File: config.mk
export PLATFORM = ihp-sg13g2
export DESIGN_NAME = hazard_fwd_unit
export DESIGN_NICKNAME = d
export VERILOG_FILES = /design/src/rtl/hazard_fwd_unit.sv
export SDC_FILE = /design/constraint.sdc
export NUM_CORES = 1
export LEC_CHECK = 0
export ABC_CLOCK_PERIOD_IN_PS = 3400
export BUFFER_PORTS_ARGS = -buffer_cell sg13g2_buf_2
export CAP_MARGIN = 20
export CORE_AREA = 30 30 93 96
export DETAILED_ROUTE_END_ITERATION = 7
export DIE_AREA = 0 0 123 126
export GPL_TIMING_DRIVEN = 0
export PLACE_DENSITY = 0.84
export SLEW_MARGIN = 20
export SYNTH_ARGS = -nofsm -noshare
export SYNTH_HDL_FRONTEND = slang
export SYNTH_SLANG_ARGS = --single-unit
File: constraint.sdc
create_clock -name Clock -period 3.4 [get_ports Clock]
set_input_delay 0.68 -clock Clock [delete_from_list [all_inputs] [get_ports Clock]]
set_output_delay 0.68 -clock Clock [all_outputs]
set_load 0.005 [all_outputs]
File: src/rtl/hazard_fwd_unit.sv
// hazard_fwd_unit: load-use stall control, branch flush, halt handling and
// operand forward selection for a five-stage pipeline.
// Optional performance counters are built when HAZ_PERF_CNT_EN is defined;
// otherwise Stall_Count and Flush_Count are tied to zero.

module hazard_fwd_unit #(
   parameter int unsigned AW       = 5,
   parameter int unsigned LOAD_LAT = 1,
   parameter int unsigned CNT_W    = 16
) (
   input  logic             Clock,
   input  logic             Reset_,
   input  logic             Valid_ID,
   input  logic [AW-1:0]    Rs_ID,
   input  logic [AW-1:0]    Rt_ID,
   input  logic             Uses_Rs_ID,
   input  logic             Uses_Rt_ID,
   input  logic [AW-1:0]    WriteAddr_EX,
   input  logic [AW-1:0]    WriteAddr_MEM,
   input  logic [AW-1:0]    WriteAddr_WB,
   input  logic             RegWrite_EX,
   input  logic             RegWrite_MEM,
   input  logic             RegWrite_WB,
   input  logic             MemRead_EX,
   input  logic             Branch_ID,
   input  logic             Halt_Req,
   output logic [1:0]       Fwd_Rs_Sel,
   output logic [1:0]       Fwd_Rt_Sel,
   output logic             PC_Stall,
   output logic             ID_Stall,
   output logic             EX_Bubble,
   output logic             IF_Flush,
   output logic             Halted,
   output logic [CNT_W-1:0] Stall_Count,
   output logic [CNT_W-1:0] Flush_Count
);

   localparam int unsigned LC_W = 2;
   // Extra stall cycles after the detect cycle; zero means the detect cycle alone suffices.
   localparam logic [LC_W-1:0] LAT_RELOAD = LC_W'(LOAD_LAT - 1);

   typedef enum logic [1:0] {
      RUN     = 2'd0,
      LDSTALL = 2'd1,
      HALT    = 2'd2
   } state_t;

   state_t          state;
   logic [LC_W-1:0] lat_cnt;
   logic            load_use;
   logic            stall_c;
   logic            flush_c;
   logic            halted_c;

   // A stage forwards only a real, nonzero write to a register the ID instruction reads.
   function automatic logic stage_hit(input logic we, input logic [AW-1:0] dst,
                                      input logic [AW-1:0] src, input logic used);
      return we & used & (dst != '0) & (dst == src);
   endfunction

   // Nearest producing stage wins: EX, then MEM, then WB.
   function automatic logic [1:0] fwd_sel(input logic [AW-1:0] src, input logic used);
      if (stage_hit(RegWrite_EX, WriteAddr_EX, src, used))
         return 2'd1;
      else if (stage_hit(RegWrite_MEM, WriteAddr_MEM, src, used))
         return 2'd2;
      else if (stage_hit(RegWrite_WB, WriteAddr_WB, src, used))
         return 2'd3;
      else
         return 2'd0;
   endfunction

   // Load in EX whose destination is read by the instruction in ID.
   always_comb begin
      load_use = Valid_ID & MemRead_EX & RegWrite_EX & (WriteAddr_EX != '0) &
                 ((Uses_Rs_ID & (Rs_ID == WriteAddr_EX)) |
                  (Uses_Rt_ID & (Rt_ID == WriteAddr_EX)));
   end

   // Pipeline controls from current state and inputs; a pending stall masks the branch flush.
   always_comb begin
      stall_c  = 1'b0;
      flush_c  = 1'b0;
      halted_c = 1'b0;
      case (state)
         RUN: begin
            if (load_use)
               stall_c = 1'b1;
            else if (Branch_ID)
               flush_c = 1'b1;
         end
         LDSTALL: stall_c = 1'b1;
         HALT: begin
            stall_c  = 1'b1;
            halted_c = 1'b1;
         end
         default: ;
      endcase
   end

   // Reset low forces every control low immediately, whatever the inputs are doing.
   assign PC_Stall  = stall_c & Reset_;
   assign ID_Stall  = stall_c & Reset_;
   assign EX_Bubble = stall_c & Reset_;
   assign IF_Flush  = flush_c & Reset_;
   assign Halted    = halted_c & Reset_;

   // State, stall down-counter and registered forward selects.
   always_ff @(posedge Clock or negedge Reset_) begin
      if (!Reset_) begin
         state      <= RUN;
         lat_cnt    <= '0;
         Fwd_Rs_Sel <= 2'd0;
         Fwd_Rt_Sel <= 2'd0;
      end else begin
         case (state)
            RUN: begin
               if (load_use) begin
                  lat_cnt <= LAT_RELOAD;
                  state   <= (LAT_RELOAD == '0) ? RUN : LDSTALL;
               end else if (!Branch_ID && Halt_Req) begin
                  state <= HALT;
               end
            end
            LDSTALL: begin
               // lat_cnt counts stall cycles still owed, including this one.
               lat_cnt <= lat_cnt - LC_W'(1);
               if (lat_cnt <= LC_W'(1))
                  state <= RUN;
            end
            HALT: begin
               if (!Halt_Req)
                  state <= RUN;
            end
            default: state <= RUN;
         endcase

         if (stall_c || !Valid_ID) begin
            Fwd_Rs_Sel <= 2'd0;
            Fwd_Rt_Sel <= 2'd0;
         end else begin
            Fwd_Rs_Sel <= fwd_sel(Rs_ID, Uses_Rs_ID);
            Fwd_Rt_Sel <= fwd_sel(Rt_ID, Uses_Rt_ID);
         end
      end
   end

`ifdef HAZ_PERF_CNT_EN
   logic [CNT_W-1:0] stall_cnt;
   logic [CNT_W-1:0] flush_cnt;

   // Saturating counts of non-halt stall cycles and flush cycles.
   always_ff @(posedge Clock or negedge Reset_) begin
      if (!Reset_) begin
         stall_cnt <= '0;
         flush_cnt <= '0;
      end else begin
         if (stall_c && (state != HALT) && (stall_cnt != '1))
            stall_cnt <= stall_cnt + CNT_W'(1);
         if (flush_c && (flush_cnt != '1))
            flush_cnt <= flush_cnt + CNT_W'(1);
      end
   end

   assign Stall_Count = stall_cnt;
   assign Flush_Count = flush_cnt;
`else
   assign Stall_Count = '0;
   assign Flush_Count = '0;
`endif

endmodule

== After elaboration in Yosys (flattened, before gate mapping) ==
Index checks and enable logic that the tools add are counted.
Storage, ports and cells
  logic and storage cells: 81
  flip-flop bits (word level): 8
  output and inout port bits: 41
Operators by class
  add/subtract/negate cells: 1
  multiplexer cells: 21
  reduce and logical (&&, ||, !) cells: 12
  bitwise logic cells: 28
  $lt $le $gt $ge: 1
  equality and inequality tests: 14
Operators by type and width (count)
  $eq 5x5->1: 8
  $and 1x1->1: 27
  $mux 2: 13
  $reduce_bool 5->1: 3
  $ne 2x2->1 const B: 3
  $pmux 2 s3: 1
  $mux 1: 5
  $pmux 2 s2: 1
  $ne 3x3->1 const B: 1
  $reduce_and 3->1: 1
  $eq 2x1->1 const B: 1
  $eq 2x2->1 const B: 1
  $le 2x1->1 const B: 1
  $logic_not 1->1: 2
  $logic_not 2->1: 1
  $pmux 1 s2: 1
  $reduce_and 2->1: 1
  $reduce_bool 2->1: 1
  $reduce_or 2->1: 1
  $sub 2x1->2 const B: 1
  $logic_and 1x1->1: 1
  $logic_or 1x1->1: 1
  $or 1x1->1: 1

== Longest topological paths before layout ==
Gate-level depths: netlist (run 1).
  depth after elaboration: 8
  mapped depth: 6
  mapped depth without buffers: 5

== Worst setup path before layout (run 1) ==
Ideal clock, no wire load.
  kind: input to output
  start: input Rt_ID[2]
  end: output ID_Stall
  stages on the path: 6
  data arrival time: 1.405 ns
  slack: 1.315 ns
  buffers on the path: 1
  data required time: 2.720 ns
  cell sequence: xor2_1 -> nor4_2 -> a22oi_1 -> nor3_2 -> a21o_1 -> buf_1
Between the ends
  longest elaborated chain between the ends: 7
Ends and longest elaborated chain
  start: declaration: RTL line 15  | input logic [AW-1:0] Rt_ID,
  $eq 5x5->1: RTL line 77  | (Uses_Rt_ID & (Rt_ID == WriteAddr_EX)));
  $and 1x1->1: RTL line 77
  $or 1x1->1: RTL line 76  | ((Uses_Rs_ID & (Rs_ID == WriteAddr_EX)) |
  $and 1x1->1: RTL line 75  | load_use = Valid_ID & MemRead_EX & RegWrite_EX & (WriteAddr_EX != '0) &
  $mux 1: RTL line 87  | if (load_use)
  $pmux 1 s2: RTL line 85  | case (state)
  $and 1x1->1
  end: declaration: RTL line 30  | output logic ID_Stall,
No other way between the ends.

== Final worst setup path (run 1) ==
  start: input Rt_ID[2]
  end: output ID_Stall
Between the ends
  longest elaborated chain between the ends: 7
Ends and longest elaborated chain
  $eq 5x5->1: RTL line 77
  $and 1x1->1: RTL line 77
  $or 1x1->1: RTL line 76
  $and 1x1->1: RTL line 75
  $mux 1: RTL line 87
  $pmux 1 s2: RTL line 85
  $and 1x1->1: RTL line 103  | assign ID_Stall = stall_c & Reset_;
No other way between the ends.

==> results.txt, run 1 <==
----------------------------------------------------
[Placed design]
  Routability Congestion ... 0.5962
  Hpwl dp ... 4.578 mm
  Placed Cells ... 193
  Worst slack at placement ... 1.037 ns
  IO buf count ... 44

[Finish]
  Number of nets in the layout ... 234
  Area Overhead vs Synth ... 46.06%
  Non-Filler Instances ... 197
  Fraction of final layout cells sized beyond drive strength 1 ... 0.2538
  Utilization after layout ... 0.5195
  Final antenna diode count ... 0
  Most frequent cells in the layout ... sg13g2_buf_2, sg13g2_buf_1, sg13g2_tielo
  Most common cell after layout, fill and taps aside ... sg13g2_buf_2

[Clock tree]
  Setup Fix Bufs, Post-CTS ... 0
  Number of buffers created by CTS ... 3
  Clock tree from TritonCTS ... built
  H-tree depth reported by CTS ... 1
  Hold bufs inserted after CTS ... 0
  Resize count post-CTS ... 0
  Clock buffer depth ... 2
  Clock sink count ... 5
  Insertion delay to the later sink of the worst-skew pair ... 0.14 ns
  Root buffer cell ... sg13g2_buf_2
  Clock input transition at the sequential cells of the worst setup and hold paths ... 0.04 ns

[Drt]
  Routed length on Metal3 ... 2.348 mm
  Drt first pass iters ... 4
  Vias per std cell ... 4.320
  Average wire length per cell after detail routing ... 24.84 µm
  Detailed-routing wirelength on Metal2 ... 2.481 mm
  Residual antenna-violating net count after detailed routing ... 0
  DRC marker count from the first detailed-route iteration ... 68
  DRC violations left ... 0
  Sum of Metal4 wire segment lengths after detailed routing ... 64 µm
  DR vias ... 851
  Wirelength, routed ... 4.894 mm

[Pwr]
  Clock network fraction of total power ... 0.179
  Sequential fraction of design power ... 0.446
  Net Sw Power ... 49.03 µW
  VDD IR max ... 0.0002227 V
  Combinational cell fraction of total power ... 0.375
  Internal power contribution ... 133.1 µW
  Leakage ... 127.6 nW
  Switching power share of the total ... 0.2690
  Pwr per Cell Area ... 87.52 mW/mm²

[Global routing]
  Vias in the first global route ... 883
  Total global routing overflow ... 0
  First-pass GRT wire length ... 6.703 mm
  Pin count of the biggest net entering global routing ... 9
  All-Layer GR Usage ... 0.04169
  Initial antenna violation count ... 0

[Critical path]
  Cell-by-cell trace of the critical path ... buf_2, xor2_1, nor4_2, a22oi_1, nor3_2, a21o_1, buf_1, buf_2
  Most used cell, CP ... sg13g2_buf_2
  Crit-path leading delay family ... simple AND/OR/NAND/NOR gates
  Worst path buffer plus inverter count ... 3
  Capturing element type of the critical path ... output port
  Library cell contributing the largest single delay on the critical path ... sg13g2_nor3_2
  Required time worst endpoint ... 2.72 ns
  Kind of launch point of the worst setup path ... primary input
  Worst Setup Path Type ... in -> out
  Worst path max stage delay ... 0.18 ns
  Arrival time at the worst endpoint ... 1.66 ns
  Largest fanout of any net on the critical path ... 5

[Floorplanning]
  Die outline area ... 0.01550 mm²
  Overall die height ... 126 µm
  Starting utilization of the core area ... 0.3557
  CORE AREA ... 0.004010 mm²
  Horiz. Die Dim ... 123 µm
  Core Rows ... 17
  Number of top-level pins ... 77
  Number of well taps ... 0

[Outcome]
  Run status ... complete, no violations

[Logic synthesis]
  Number of distinct library cells after synthesis ... 22
  Post-synthesis instance total ... 118
  Cells taking the most area after synthesis ... sg13g2_buf_1, sg13g2_dfrbpq_1, sg13g2_xor2_1
  Mean cell area of the mapped netlist ... 12.09 µm²
  Share of the yosys chip area belonging to registers ... 0.1718
  Top cell type by total area after synthesis ... sg13g2_buf_1
  Top cell type's share of synthesized area ... 0.1730
  Number of warnings printed during yosys synthesis ... 1
  Post-synth design cell area ... 0.001426 mm²
  Synthesized flop and latch total ... 5

[STA]
  Final count of negative-setup-slack endpoints ... 0
  Final number of max-transition violations ... 0
  Tcrit/Tclk final ... 0.6884
  Maximum clock frequency ... 0.4273 GHz
  Final setup skew ... 0.0003327 ns
  Setup repair after global routing missed its margin ... false
  Max-fanout violation count ... 0
  Worst-Margin Slew ... 0.1773 ns
  PnR worst setup slack ... 1.060 ns
  Relative max-transition margin ... 0.9293
  Final min period ... 2.340 ns
  Total negative setup slack ... 0 ns
  Final hold violations ... 0
  Hold slack ... 0.3592 ns

[Flow run]
  Maxcap violations ... 0

[Min path]
  Min-Delay Path Class ... reg -> reg

----------------------------------------------------
-- cells in the mapped netlist --
| cell type | instances |
|---|---|
| sg13g2_buf_1 | 34 |
| sg13g2_xor2_1 | 16 |
| sg13g2_xnor2_1 | 14 |
| sg13g2_and2_1 | 6 |
| sg13g2_nor4_1 | 6 |
| sg13g2_a21oi_1 | 5 |
| sg13g2_dfrbpq_1 | 5 |
| sg13g2_inv_1 | 4 |
| sg13g2_nand4_1 | 4 |
| sg13g2_nor3_1 | 4 |
| sg13g2_nand2_1 | 3 |
| sg13g2_nor2b_1 | 3 |
| sg13g2_and4_1 | 2 |
| sg13g2_nand2b_1 | 2 |
| sg13g2_nor4_2 | 2 |
| sg13g2_o21ai_1 | 2 |
| sg13g2_a21o_1 | 1 |
| sg13g2_a22oi_1 | 1 |
| sg13g2_nand3b_1 | 1 |
| sg13g2_nor3_2 | 1 |
| sg13g2_or4_1 | 1 |
| sg13g2_tielo | 1 |
-- path summary, 6_finish.rpt --
kind                       startpoint             to  slack [ns]  depth (start not counted)
max                          Rt_ID[2]       ID_Stall        1.06                          8
min                          state[1]       state[1]        0.36                          2
max reg2reg                  state[1]  Fwd_Rs_Sel[1]        2.73                          2
min reg2reg                  state[1]       state[1]        0.36                          2
max in group asynchronous      Reset_       state[1]        2.61                          1
min in group asynchronous      Reset_  Fwd_Rt_Sel[0]        0.77                          1
-- power by group through the flow --
stage	clock network (mW)	registers, mW	logic [mW]
floorplan	0	0.0820	0.0361
global placement	0	0.0821	0.0635
detailed placement	0	0.0821	0.0648
CTS	0.0331	0.0812	0.0649
global route	0.0346	0.0813	0.0758
finish	0.0327	0.0813	0.0683
-- final cells by class --
cell class | count | area, µm²
Fill cell | 258 | 1927
Multi-Input combinational cell | 74 | 905.4
Timing Repair Buffer | 44 | 399.2
Buffer | 34 | 246.8
Sequential cell | 5 | 244.9
Tie cell | 32 | 232.2
Clock buffer | 3 | 27.22
Inverter | 4 | 21.77
Clock inverter | 1 | 5.443
-- cells by family (layout without fill, tap and decap cells) --
logic type,after synthesis,after routing,synth area share
flip-flops,5,5,0.1718
buffers and inverters,38,86,0.1883
XOR/XNOR,30,30,0.3054
AO/OA/AOI/OAI,9,9,0.06104
other,1,32,0.005089
AND/OR/NAND/NOR,35,35,0.2685
-- per-stage QoR --
stage | total power [mW] | area, µm²
6_report | 0.1823 | 2083
5_1_grt | 0.1917 | 2083
4_1_cts | 0.1793 | 2083
3_5_place_dp | 0.1469 | 2050
3_3_place_gp | 0.1456 | 2050
2_1_floorplan | 0.1181 | 1651
-- flip-flops by register name, indices dropped and copies added (netlist names) --
register / cells
state: 1
Fwd_Rs_Sel: 2
Fwd_Rt_Sel: 2
-- per-layer routing --
metal   part of all wire  GRT usage
Metal2              0.51    0.09889
Metal3              0.48    0.07114
Metal4             0.013          0
Metal5                 0          0
-- worst register-to-register path, stage delays in order, from the launching register on --
cell	delay, ns
sg13g2_dfrbpq_1	0.21
sg13g2_nand2b_1	0.15
sg13g2_nor4_1	0.17
Power figures use the tool's default switching activity.
==> run 2: changes to the inputs <==
==> config.mk (replaced) <==
export PLATFORM = ihp-sg13g2
export DESIGN_NAME = hazard_fwd_unit
export DESIGN_NICKNAME = d
export VERILOG_FILES = /design/src/rtl/hazard_fwd_unit.sv
export SDC_FILE = /design/constraint.sdc
export NUM_CORES = 1
export LEC_CHECK = 0
export ABC_CLOCK_PERIOD_IN_PS = 2000
export BUFFER_PORTS_ARGS = -buffer_cell sg13g2_buf_2
export CAP_MARGIN = 20
export CORE_MARGIN = 30
export CORE_UTILIZATION = 37
export DETAILED_ROUTE_END_ITERATION = 7
export GPL_TIMING_DRIVEN = 0
export PLACE_DENSITY = 0.88
export SLEW_MARGIN = 20
export SYNTH_ARGS = -nofsm -noshare
export SYNTH_HDL_FRONTEND = slang
export SYNTH_SLANG_ARGS = --single-unit
==> constraint.sdc (replaced) <==
create_clock -name Clock -period 2 [get_ports Clock]
set_input_delay 0.4 -clock Clock [delete_from_list [all_inputs] [get_ports Clock]]
set_output_delay 0.4 -clock Clock [all_outputs]
set_load 0.005 [all_outputs]
==> run 2 against run 1 <==
Cell area unchanged. Sequential power rose by 70%. Hold slack got worse by 0.0045 ns. First-iteration DRC count shrank 37%. Setup slack worse by 0.85 ns. Critical path depth did not move. Global-route usage grew 0.14 points. Flip-flop and latch count unchanged. Highest routed layer unchanged. Register-to-register slack worse by 1.4 ns. Total power is 70% higher. Largest power group unchanged. Die area down 3.8%.
==> results.txt, run 2 (synthesis results as in run 1) <==
----------------------------------------------------
[Critical path]
  Reg-to-reg startpoint ... state[1] (unchanged)
  Worst flop-to-flop path endpoint ... Fwd_Rs_Sel[1] (unchanged)
  Kind of launch point of the worst setup path ... primary input (unchanged)
  Number of cells on the worst reg-to-reg path ... 2 (unchanged)
  Startpoint of the worst setup timing path ... Rt_ID[2] (unchanged)
  Required time worst endpoint ... 1.60 ns (was 2.72 ns)
  Arrival time at the worst endpoint ... 1.39 ns (was 1.66 ns)
  Largest fanout of any net on the critical path ... 5 (unchanged)
  Capturing element type of the critical path ... output port (unchanged)
  Reg2Reg Setup Slack ... 1.34 ns (was 2.73 ns)
  CP endpoint ... ID_Stall (unchanged)
  Worst Setup Path Type ... in -> out (unchanged)

[Placed design]
  IO buf count ... 44 (unchanged)
  Placed Cells ... 193 (unchanged)
  Routability Congestion ... 0.5699 (was 0.5962)
  Hpwl dp ... 4.479 mm (was 4.578 mm)

[Drt]
  Detailed-routing wirelength on Metal2 ... 2.622 mm (was 2.481 mm)
  Drt first pass iters ... 4 (unchanged)
  Wirelength, routed ... 4.859 mm (was 4.894 mm)
  DRC violations left ... 0 (unchanged)
  DR vias ... 837 (was 851)
  Residual antenna-violating net count after detailed routing ... 0 (unchanged)
  Vias per std cell ... 4.249 (was 4.320)
  Routed length on Metal3 ... 2.209 mm (was 2.348 mm)
  Average wire length per cell after detail routing ... 24.66 µm (was 24.84 µm)
  DRC marker count from the first detailed-route iteration ... 43 (was 68)
  Sum of Metal4 wire segment lengths after detailed routing ... 27 µm (was 64 µm)

[Clock tree]
  Clock buffer depth ... 2 (unchanged)
  Root buffer cell ... sg13g2_buf_2 (unchanged)
  Resize count post-CTS ... 0 (unchanged)
  Clock sink count ... 5 (unchanged)
  Number of buffers created by CTS ... 3 (unchanged)
  H-tree depth reported by CTS ... 1 (unchanged)
  Clock tree from TritonCTS ... built (unchanged)
  Clock input transition at the sequential cells of the worst setup and hold paths ... 0.04 ns (about the same)
  Hold bufs inserted after CTS ... 0 (unchanged)
  Setup Fix Bufs, Post-CTS ... 0 (unchanged)
  Insertion delay to the later sink of the worst-skew pair ... 0.14 ns (about the same)

[Floorplanning]
  CORE AREA ... 0.003716 mm² (was 0.004010 mm²)
  Overall die height ... 122.1 µm (was 126 µm)
  Number of top-level pins ... 77 (unchanged)
  Die outline area ... 0.01490 mm² (was 0.01550 mm²)
  Starting utilization of the core area ... 0.3838 (was 0.3557)
  Horiz. Die Dim ... 122.1 µm (was 123 µm)
  Core Rows ... 16 (was 17)
  Number of well taps ... 0 (unchanged)

[Outcome]
  Run status ... complete, no violations (unchanged)

[Pwr]
  VDD IR max ... 0.0005940 V (was 0.0002227 V)
  Clock network fraction of total power ... 0.183 (was 0.179)
  Net Sw Power ... 84.19 µW (was 49.03 µW)
  Sequential fraction of design power ... 0.444 (was 0.446)
  Internal power contribution ... 226.3 µW (was 133.1 µW)
  Leakage ... 111.0 nW (was 127.6 nW)
  Pwr per Cell Area ... 149.1 mW/mm² (was 87.52 mW/mm²)
  Switching power share of the total ... 0.2710 (was 0.2690)
  Combinational cell fraction of total power ... 0.373 (was 0.375)

[Finish]
  Area Overhead vs Synth ... 46.06% (unchanged)
  Non-Filler Instances ... 197 (unchanged)
  Largest registers ranked by flip-flop count ... Fwd_Rs_Sel: 2 flops, Fwd_Rt_Sel: 2 flops, state: 1 flops (unchanged)
  Number of nets in the layout ... 234 (unchanged)
  Most frequent cells in the layout ... sg13g2_buf_2, sg13g2_buf_1, sg13g2_tielo (unchanged)
  Final antenna diode count ... 0 (unchanged)
  Most common cell after layout, fill and taps aside ... sg13g2_buf_2 (unchanged)
  Fill cell count ... 228 (was 258)
  Fraction of final layout cells sized beyond drive strength 1 ... 0.2538 (unchanged)

[STA]
  Final min period ... 1.788 ns
  Final number of max-transition violations ... 0 (unchanged)
  Relative max-transition margin ... 0.9247 (was 0.9293)
  Setup repair after global routing missed its margin ... false (unchanged)
  Final count of negative-setup-slack endpoints ... 0 (unchanged)
  Final setup skew ... 0.0006057 ns (was 0.0003327 ns)
  Final hold violations ... 0 (unchanged)
  Max-fanout violation count ... 0 (unchanged)
  Worst-Margin Slew ... 0.1887 ns (was 0.1773 ns)
  Maximum clock frequency ... 0.5592 GHz
  Tcrit/Tclk final ... 0.8942
  Total negative setup slack ... 0 ns (unchanged)

[Min path]
  Min-Delay Path Class ... reg -> reg (unchanged)

[Global routing]
  Pin count of the biggest net entering global routing ... 9 (unchanged)
  Vias in the first global route ... 907 (was 883)
  Initial antenna violation count ... 0 (unchanged)
  First-pass GRT wire length ... 6.508 mm (was 6.703 mm)
  Total global routing overflow ... 0 (unchanged)
  All-Layer GR Usage ... 0.04304 (was 0.04169)

[Flow run]
  Maxcap violations ... 0 (unchanged)

----------------------------------------------------
==> run 2: cell counts in the layout (fill, tap and decap cells not counted) <==
Identical to the previous run, type by type.
==> run 2: stage by stage <==
step                      cell area, µm²  power [mW]  hold WS, ns  setup WS, ns  utilization
after CTS                           2083      0.3054       0.3525        0.2080       0.5605
final                               2083      0.3106       0.3546        0.2117       0.5605
after global placement              2050      0.2474       0.3384        0.2410       0.5518
after floorplan                     1651      0.2008       0.3186        0.4747            -
after global routing                2083      0.3283       0.3759        0.1293       0.5605
after detailed placement            2050      0.2493       0.3425        0.2244       0.5518
==> run 2: how the worst min path moves through the flow <==
stage / start / end / slack (ns) / cells past startpoint
floorplan: state[1] / state[1] / 0.32 / 2
detailed placement: state[1] / state[1] / 0.34 / 2
finish: state[1] / state[1] / 0.35 / 2
CTS: state[1] / state[1] / 0.35 / 2
global placement: state[1] / state[1] / 0.34 / 2
global route: state[1] / state[1] / 0.38 / 2
==> run 2: worst max-delay path: stages <==
cell and delay (ns):
sg13g2_buf_2 0.08, sg13g2_xor2_1 0.11, sg13g2_nor4_2 0.17, sg13g2_a22oi_1 0.12
sg13g2_nor3_2 0.19, sg13g2_a21o_1 0.17, sg13g2_buf_1 0.07, sg13g2_buf_2 0.07
==> run 2: routing by layer <==
layer	vias up	track usage	part of all wire
Metal5	-	0	0
Metal4	0	0	0.0056
Metal3	4	0.06973	0.45
Metal2	342	0.1066	0.54
Metal1	491	-	-
==> run 2: area by class of cell <==
class                           instances  area, µm²  area share
Tie cell                               32      232.2      0.1115
Sequential cell                         5      244.9      0.1176
Clock inverter                          1      5.443    0.002613
Inverter                                4      21.77     0.01045
Clock buffer                            3      27.22     0.01307
Timing Repair Buffer                   44      399.2      0.1916
Buffer                                 34      246.8      0.1185
Multi-Input combinational cell         74      905.4      0.4347
==> run 2: power by group through the flow <==
stage	registers, mW	logic, mW	clock network, mW
4_1_cts	0.138	0.110	0.0572
6_report	0.138	0.116	0.0568
3_5_place_dp	0.140	0.110	0
2_1_floorplan	0.139	0.0614	0
5_1_grt	0.138	0.128	0.0619
3_3_place_gp	0.140	0.108	0
